<file path="config.mk">
export PLATFORM = ihp-sg13g2
export DESIGN_NAME = multicycle_controller
export DESIGN_NICKNAME = d
export VERILOG_FILES = /design/src/rtl/multicycle_controller.sv
export SDC_FILE = /design/constraint.sdc
export NUM_CORES = 1
export LEC_CHECK = 0
export BUFFER_PORTS_ARGS = -buffer_cell sg13g2_buf_2
export CORE_AREA = 18 18 81 84
export DETAILED_ROUTE_END_ITERATION = 16
export DIE_AREA = 0 0 99 102
export SLEW_MARGIN = 20
export SYNTH_ARGS = -nofsm -noshare
export SYNTH_HDL_FRONTEND = slang
export SYNTH_SLANG_ARGS = --single-unit
</file>
<file path="constraint.sdc">
create_clock -name clk -period 1.4 [get_ports clk]
set_clock_uncertainty 0.1 [all_clocks]
set_input_delay 0.07 -clock clk [delete_from_list [all_inputs] [get_ports clk]]
set_output_delay 0.07 -clock clk [all_outputs]
set_load 0.05 [all_outputs]
</file>
<file path="src/rtl/multicycle_controller.sv">
// Multicycle MIPS control FSM: sequences fetch/decode/execute states and drives datapath strobes.
// Latency: lw 5, sw/R-type/addi 4, beq/bne/j 3 cycles with memory ready; outputs are combinational from state.
// Backpressure: FETCH, MEMRD and MEMWR hold their state while mem_ready is low (when enabled).
module multicycle_controller #(
  parameter int ALUCTRL_W     = 3,
  parameter bit USE_MEM_READY = 1'b1,
  parameter bit EN_BNE        = 1'b1
) (
  input  logic                 clk,
  input  logic                 reset_n,
  input  logic [5:0]           op,
  input  logic [5:0]           funct,
  input  logic                 zero,
  input  logic                 mem_ready,
  output logic                 iord,
  output logic                 memwrite,
  output logic                 irwrite,
  output logic                 regdst,
  output logic                 memtoreg,
  output logic                 regwrite,
  output logic                 alusrca,
  output logic [1:0]           alusrcb,
  output logic [1:0]           pcsrc,
  output logic                 pcen,
  output logic [ALUCTRL_W-1:0] alucontrol,
  output logic                 illegal_op,
  output logic [3:0]           state_o
);

  typedef enum logic [3:0] {
    FETCH   = 4'd0,
    DECODE  = 4'd1,
    MEMADR  = 4'd2,
    MEMRD   = 4'd3,
    MEMWB   = 4'd4,
    MEMWR   = 4'd5,
    EXECUTE = 4'd6,
    ALUWB   = 4'd7,
    BRANCH  = 4'd8,
    ADDIEX  = 4'd9,
    ADDIWB  = 4'd10,
    JUMP    = 4'd11
  } state_t;

  state_t     state;
  state_t     state_nxt;
  logic       run;
  logic       rdy;
  logic       is_bne;
  logic [2:0] alu3;
  logic [2:0] funct_alu;

  assign rdy     = USE_MEM_READY ? mem_ready : 1'b1;
  assign is_bne  = EN_BNE && (op == 6'b000101);
  assign state_o = state;

  // State register; run stays low for the first edge after reset release so that
  // the first live FETCH cycle begins at that edge rather than before it.
  always_ff @(posedge clk or negedge reset_n) begin
    if (!reset_n) begin
      state <= FETCH;
      run   <= 1'b0;
    end else begin
      state <= state_nxt;
      run   <= 1'b1;
    end
  end

  // R-type function field to ALU operation; unknown codes fall back to add.
  always_comb begin
    funct_alu = 3'b010;
    case (funct)
      6'b100000: funct_alu = 3'b010;
      6'b100010: funct_alu = 3'b110;
      6'b100100: funct_alu = 3'b000;
      6'b100101: funct_alu = 3'b001;
      6'b101010: funct_alu = 3'b111;
      default:   funct_alu = 3'b010;
    endcase
  end

  // Next-state and Moore outputs; strobes are forced off while reset holds or has just released.
  always_comb begin
    state_nxt  = FETCH;
    iord       = 1'b0;
    memwrite   = 1'b0;
    irwrite    = 1'b0;
    regdst     = 1'b0;
    memtoreg   = 1'b0;
    regwrite   = 1'b0;
    alusrca    = 1'b0;
    alusrcb    = 2'b00;
    pcsrc      = 2'b00;
    pcen       = 1'b0;
    alu3       = 3'b000;
    illegal_op = 1'b0;
    case (state)
      FETCH: begin
        alusrcb   = 2'b01;
        alu3      = 3'b010;
        irwrite   = rdy;
        pcen      = rdy;
        state_nxt = rdy ? DECODE : FETCH;
      end
      DECODE: begin
        alusrcb = 2'b11;
        alu3    = 3'b010;
        case (op)
          6'b100011, 6'b101011: state_nxt = MEMADR;
          6'b000000:            state_nxt = EXECUTE;
          6'b000100:            state_nxt = BRANCH;
          6'b001000:            state_nxt = ADDIEX;
          6'b000010:            state_nxt = JUMP;
          default: begin
            if (is_bne) begin
              state_nxt = BRANCH;
            end else begin
              illegal_op = 1'b1;
              state_nxt  = FETCH;
            end
          end
        endcase
      end
      MEMADR: begin
        alusrca   = 1'b1;
        alusrcb   = 2'b10;
        alu3      = 3'b010;
        state_nxt = (op == 6'b100011) ? MEMRD : MEMWR;
      end
      MEMRD: begin
        iord      = 1'b1;
        state_nxt = rdy ? MEMWB : MEMRD;
      end
      MEMWB: begin
        memtoreg  = 1'b1;
        regwrite  = 1'b1;
        state_nxt = FETCH;
      end
      MEMWR: begin
        iord      = 1'b1;
        memwrite  = 1'b1;
        state_nxt = rdy ? FETCH : MEMWR;
      end
      EXECUTE: begin
        alusrca   = 1'b1;
        alu3      = funct_alu;
        state_nxt = ALUWB;
      end
      ALUWB: begin
        regdst    = 1'b1;
        regwrite  = 1'b1;
        state_nxt = FETCH;
      end
      BRANCH: begin
        alusrca   = 1'b1;
        alu3      = 3'b110;
        pcsrc     = 2'b01;
        pcen      = is_bne ? ~zero : zero;
        state_nxt = FETCH;
      end
      ADDIEX: begin
        alusrca   = 1'b1;
        alusrcb   = 2'b10;
        alu3      = 3'b010;
        state_nxt = ADDIWB;
      end
      ADDIWB: begin
        regwrite  = 1'b1;
        state_nxt = FETCH;
      end
      JUMP: begin
        pcsrc     = 2'b10;
        pcen      = 1'b1;
        state_nxt = FETCH;
      end
      default: state_nxt = FETCH;
    endcase
    if (!run) begin
      memwrite   = 1'b0;
      irwrite    = 1'b0;
      regwrite   = 1'b0;
      pcen       = 1'b0;
      illegal_op = 1'b0;
      state_nxt  = FETCH;
    end
  end

  // Zero-extend the 3-bit ALU code into the configured field width.
  always_comb begin
    alucontrol      = '0;
    alucontrol[2:0] = alu3;
  end

endmodule
</file>
======== Yosys cells after proc, flatten, opt, wreduce, memory -nomap -nowiden ========
Index checks and enable logic that the tools add are counted.
word-level totals
  register bits after elaboration ......... 5
  input bits .............................. 16
  output and inout port bits .............. 20
  logic and storage cells ................. 62
cells by class
  equality and inequality tests ........... 21
  mux-type cells .......................... 29
  bitwise logic cells ..................... 1
  reduce and logical (&&, ||, !) cells .... 9
operator list
  cell                count
  $eq 6x6->1 const B  6
  $pmux 4 s7          1
  $pmux 4 s5          1
  $mux 1              17
  $eq 4x3->1 const B  4
  $eq 4x4->1 const B  4
  $eq 6x3->1 const B  2
  $pmux 3 s4          1
  $mux 3              3
  $pmux 3 s3          1
  $eq 4x2->1 const B  2
  $mux 4              2
  $reduce_or 4->1     2
  $eq 6x2->1 const B  1
  $eq 6x4->1 const B  1
  $logic_not 6->1     1
  $pmux 2 s3          1
  $reduce_or 2->1     3
  $reduce_or 6->1     1
  $eq 4x1->1 const B  1
  $logic_not 4->1     1
  $pmux 2 s2          1
  $pmux 1 s3          1
  $reduce_or 3->1     1
  $not 1->1           1

======== Logic depth before layout (Yosys ltp) ========
  depth after elaboration ................. 5
  depth in mapped cells ................... 5
  gate-level depth less buffers ........... 4

======== Least setup slack after synthesis ========
Ideal clock, no wire load.
  path kind ............................... register -> output
  start point ............................. reg state[2], in the netlist state_o[2]
  end point ............................... out pcen
  data arrival time ....................... 1.388 ns
  setup slack ............................. -0.158 ns
  stages on the path, launching flop included .. 6
  path buffers ............................ 1
  cells stage by stage .................... dfrbpq_1 buf_8 nand2b_2 nor3_2 nand2_1 o21ai_1
between the ends
  cells in the longest elaborated chain, start to end .. 3
ends and longest elaborated chain
  element                                        line  source
  start, declared                                45    state_t state;
  start signal, assigned                         64    state <= state_nxt;
  $eq 4x4->1 or $logic_not 4->1 (tied branches)  97    case (state)
  $pmux 1 s3 *                                   97
  $mux 1 *                                       178   if (!run) begin
  end, declared                                  24    output logic pcen,
Mark *: on every way between the ends. The rest lies on a longest branch, timed or not.

======== Final worst setup path ========
  start point ............................. reg state[0], in the netlist state_o[0]
  end point ............................... out illegal_op
between the ends
  cells in the longest elaborated chain, start to end .. 3
ends and longest elaborated chain
  element        line  source
  $eq 4x1->1     97
  $mux 1         97
  $mux 1         178
  end, declared  26    output logic illegal_op,
No other way between the ends.

==> flow_metrics.env <==
export IMPL_p_per_area_nw_per_um2=242
export IMPL_syn_mean_instance_area_um2=12.5
export IMPL_slowest_delay_ps=270
export IMPL_worstPathArrival_ps=1110
export IMPL_dieHeight_um=102
export IMPL_busiest_layer="Metal2"
export IMPL_critPathSlowestCell="dfrbpq_1"
export IMPL_peakVddDrop_mv=0.934
export IMPL_vias_per_cell=5.79
export IMPL_fin_util_pct=38.4
export IMPL_synth_top_flop_cell="dfrbpq_1"
export IMPL_yosysWarnings=1
export IMPL_firstDrtPassIters=4
export IMPL_finalCriticalPeriod_ps=1280
export IMPL_overflow=0
export IMPL_synth_compound_area_share_pct=17.1
export IMPL_hold_buffers=0
export IMPL_drive_gt1_share_pct=33.3
export IMPL_post_place_cells=137
export IMPL_synth_top_area_share_pct=20.0
export IMPL_setup_viol=0
export IMPL_num_rows=17
export IMPL_cts_resized=0
export IMPL_clk_path_buf_depth=2
export IMPL_rsz0062_at_grt="no"
export IMPL_pre_cts_ws_ps=260
export IMPL_critPathMaxFanout=8
export IMPL_muxShareOfSynthArea_pct=0
export IMPL_cts_setup_buffers=0
export IMPL_worstPathCellList="buf_1 > nor2b_1 > and4_1 > buf_2"
export IMPL_synth_seq_cells=5
export IMPL_synthCells=98
export IMPL_globalRoutemetal3Util_pct=6.17
export IMPL_synth_cell_types=31
export IMPL_fin_crit_sh_pct=91.4
export IMPL_synthSimpleGateAreaFrac_pct=47.0
export IMPL_status="finished, final reports clean"
export IMPL_portBuffers=35
export IMPL_relSlewSlack_pct=92.7
export IMPL_setup_tns_ps=0
export IMPL_fin_nets=158
export IMPL_antenna_found_initial=0
export IMPL_grt_first_pass_wirelength_um=5160
export IMPL_grt_pass1_vias=798
export IMPL_fin_cells=141
export IMPL_place_gp_congestion=0.490
export IMPL_crit_path_end_kind="output pin"
export IMPL_grt_max_degree=9
export IMPL_grt_util_all_layers_pct=4.53
export IMPL_whs_ps=27.2
export IMPL_worst_pin_slew_ps=182
export IMPL_cp_num_buf_inv=2
export IMPL_synth_xor_area_share_pct=3.55
export IMPL_wl_per_cell_um=23.3
export IMPL_hold_path_class="in -> async"
export IMPL_drv_fanout=0
export IMPL_finalPower_mw=0.372
export IMPL_netlist_area_um2=1230
export IMPL_ant_nets=0
export IMPL_cts_tree="done"
export IMPL_path_class="reg -> out"
export IMPL_start_kind="flip-flop"
export IMPL_cts_sinks=5
export IMPL_hold_viol=0
export IMPL_maxCapViolCount=0
export IMPL_metal2_usage_pct=12.6
export IMPL_stdcell_area_um2=1540
export IMPL_cts_buffers=3
export IMPL_start_util_pct=30.6
export IMPL_fillCellCount=283
export IMPL_diodes=0
export IMPL_fmax_mhz=782
export IMPL_ys_top_cells_by_area="dfrbpq_1, nor2_1, a21oi_1, o21ai_1, buf_16"
export IMPL_slew_violations=0
export IMPL_die_width_um=99
export IMPL_p_leak_nw=158
export IMPL_placed_cell_area_um2=1510
export IMPL_cp_top_family="simple AND/OR/NAND/NOR gates"
export IMPL_ios=36
export IMPL_synth_nets=114
export IMPL_die_area_um2=10100
export IMPL_ys_seq_area_share_pct=20.0
export IMPL_first_iter_violations=62
export IMPL_area_growth_pct=25.6
export IMPL_setup_ws_ps=120
export IMPL_yosysTopAreaCell="dfrbpq_1"
export IMPL_clkLatencyLatePin_ps=150
export IMPL_synth_comb_area_leader="simple AND/OR/NAND/NOR gates"
export IMPL_r2r_slack_ps=240
export IMPL_dp_hpwl_um=2810
export IMPL_coreArea_um2=4010
export IMPL_yosys_top_cells_count="nor2_1, a21oi_1, o21ai_1"
export IMPL_nWellTaps=0
export IMPL_synth_most_common_cell="nor2_1"
export IMPL_drc_errors=0
export IMPL_clkTransAtPathRegs_ps=40
export IMPL_routed_wl_um=3290
export IMPL_cts_root_buf="buf_2"
export IMPL_grtUsagemetal4_pct=0
export IMPL_required_ps=1230
export IMPL_htree_levels=1
export IMPL_via_count=816
==> final timing paths <==
check	startpoint	endpoint	cells after the start
min reg2reg	run$_DFF_PN0_	state_o[0]$_DFF_PN0_	2
min	reset_n	state_o[2]$_DFF_PN0_	1
max	state_o[0]$_DFF_PN0_	illegal_op	4
max reg2reg	state_o[0]$_DFF_PN0_	state_o[0]$_DFF_PN0_	5
min in group clk	mem_ready	state_o[0]$_DFF_PN0_	4
max in group asynchronous	reset_n	state_o[1]$_DFF_PN0_	1
==> routing by layer <==
metal / share of wire (%) / wire length (um)
Metal3: 42 / 1390
Metal5: 0 / 0
Metal2: 55 / 1820
Metal4: 2.4 / 80
==> registers in the layout, indices dropped and copies added (netlist names) <==
name / cells
state_o: 4
run: 1
==> cell usage in the layout, fill, tap and decap left out <==
master,instances
a21o_1,2
a21oi_1,7
a221oi_1,1
a22oi_1,4
and3_1,1
and4_1,1
buf_1,10
buf_2,38
dfrbpq_1,4
dfrbpq_2,1
inv_1,5
nand2_1,6
nand2b_1,3
nand2b_2,2
nand3_1,5
nand3b_1,1
nand4_1,2
nor2_1,14
nor2b_1,4
nor2b_2,1
nor3_1,5
nor3_2,2
nor4_1,2
nor4_2,3
o21ai_1,7
or2_1,3
or3_1,3
tiehi,1
xnor2_1,1
xor2_1,2
==> area by class of cell <==
class	count	area [um^2]	area share, %
timing repair buffer	45	390	25.3
tie	1	7.26	0.471
multi-input combinational	82	842	54.7
clock buffer	3	27.2	1.77
sequential	5	247	16.0
inverter	4	21.8	1.41
clock inverter	1	5.44	0.353
==> power by group <==
group	switching [mW]	internal, mW
clock	0.0401	0.0442
combinational	0.0562	0.0325
sequential	0.00329	0.196
==> cell families (layout without fill, tap and decap cells) <==
kind of cell,count (synthesis),in the layout
AND/OR/NAND/NOR,58,58
AO/OA/AOI/OAI,21,21
buffers and inverters,10,53
flip-flops,5,5
XOR/XNOR,3,3
other,1,1
No activity file was read; power rests on OpenSTA's default activity.
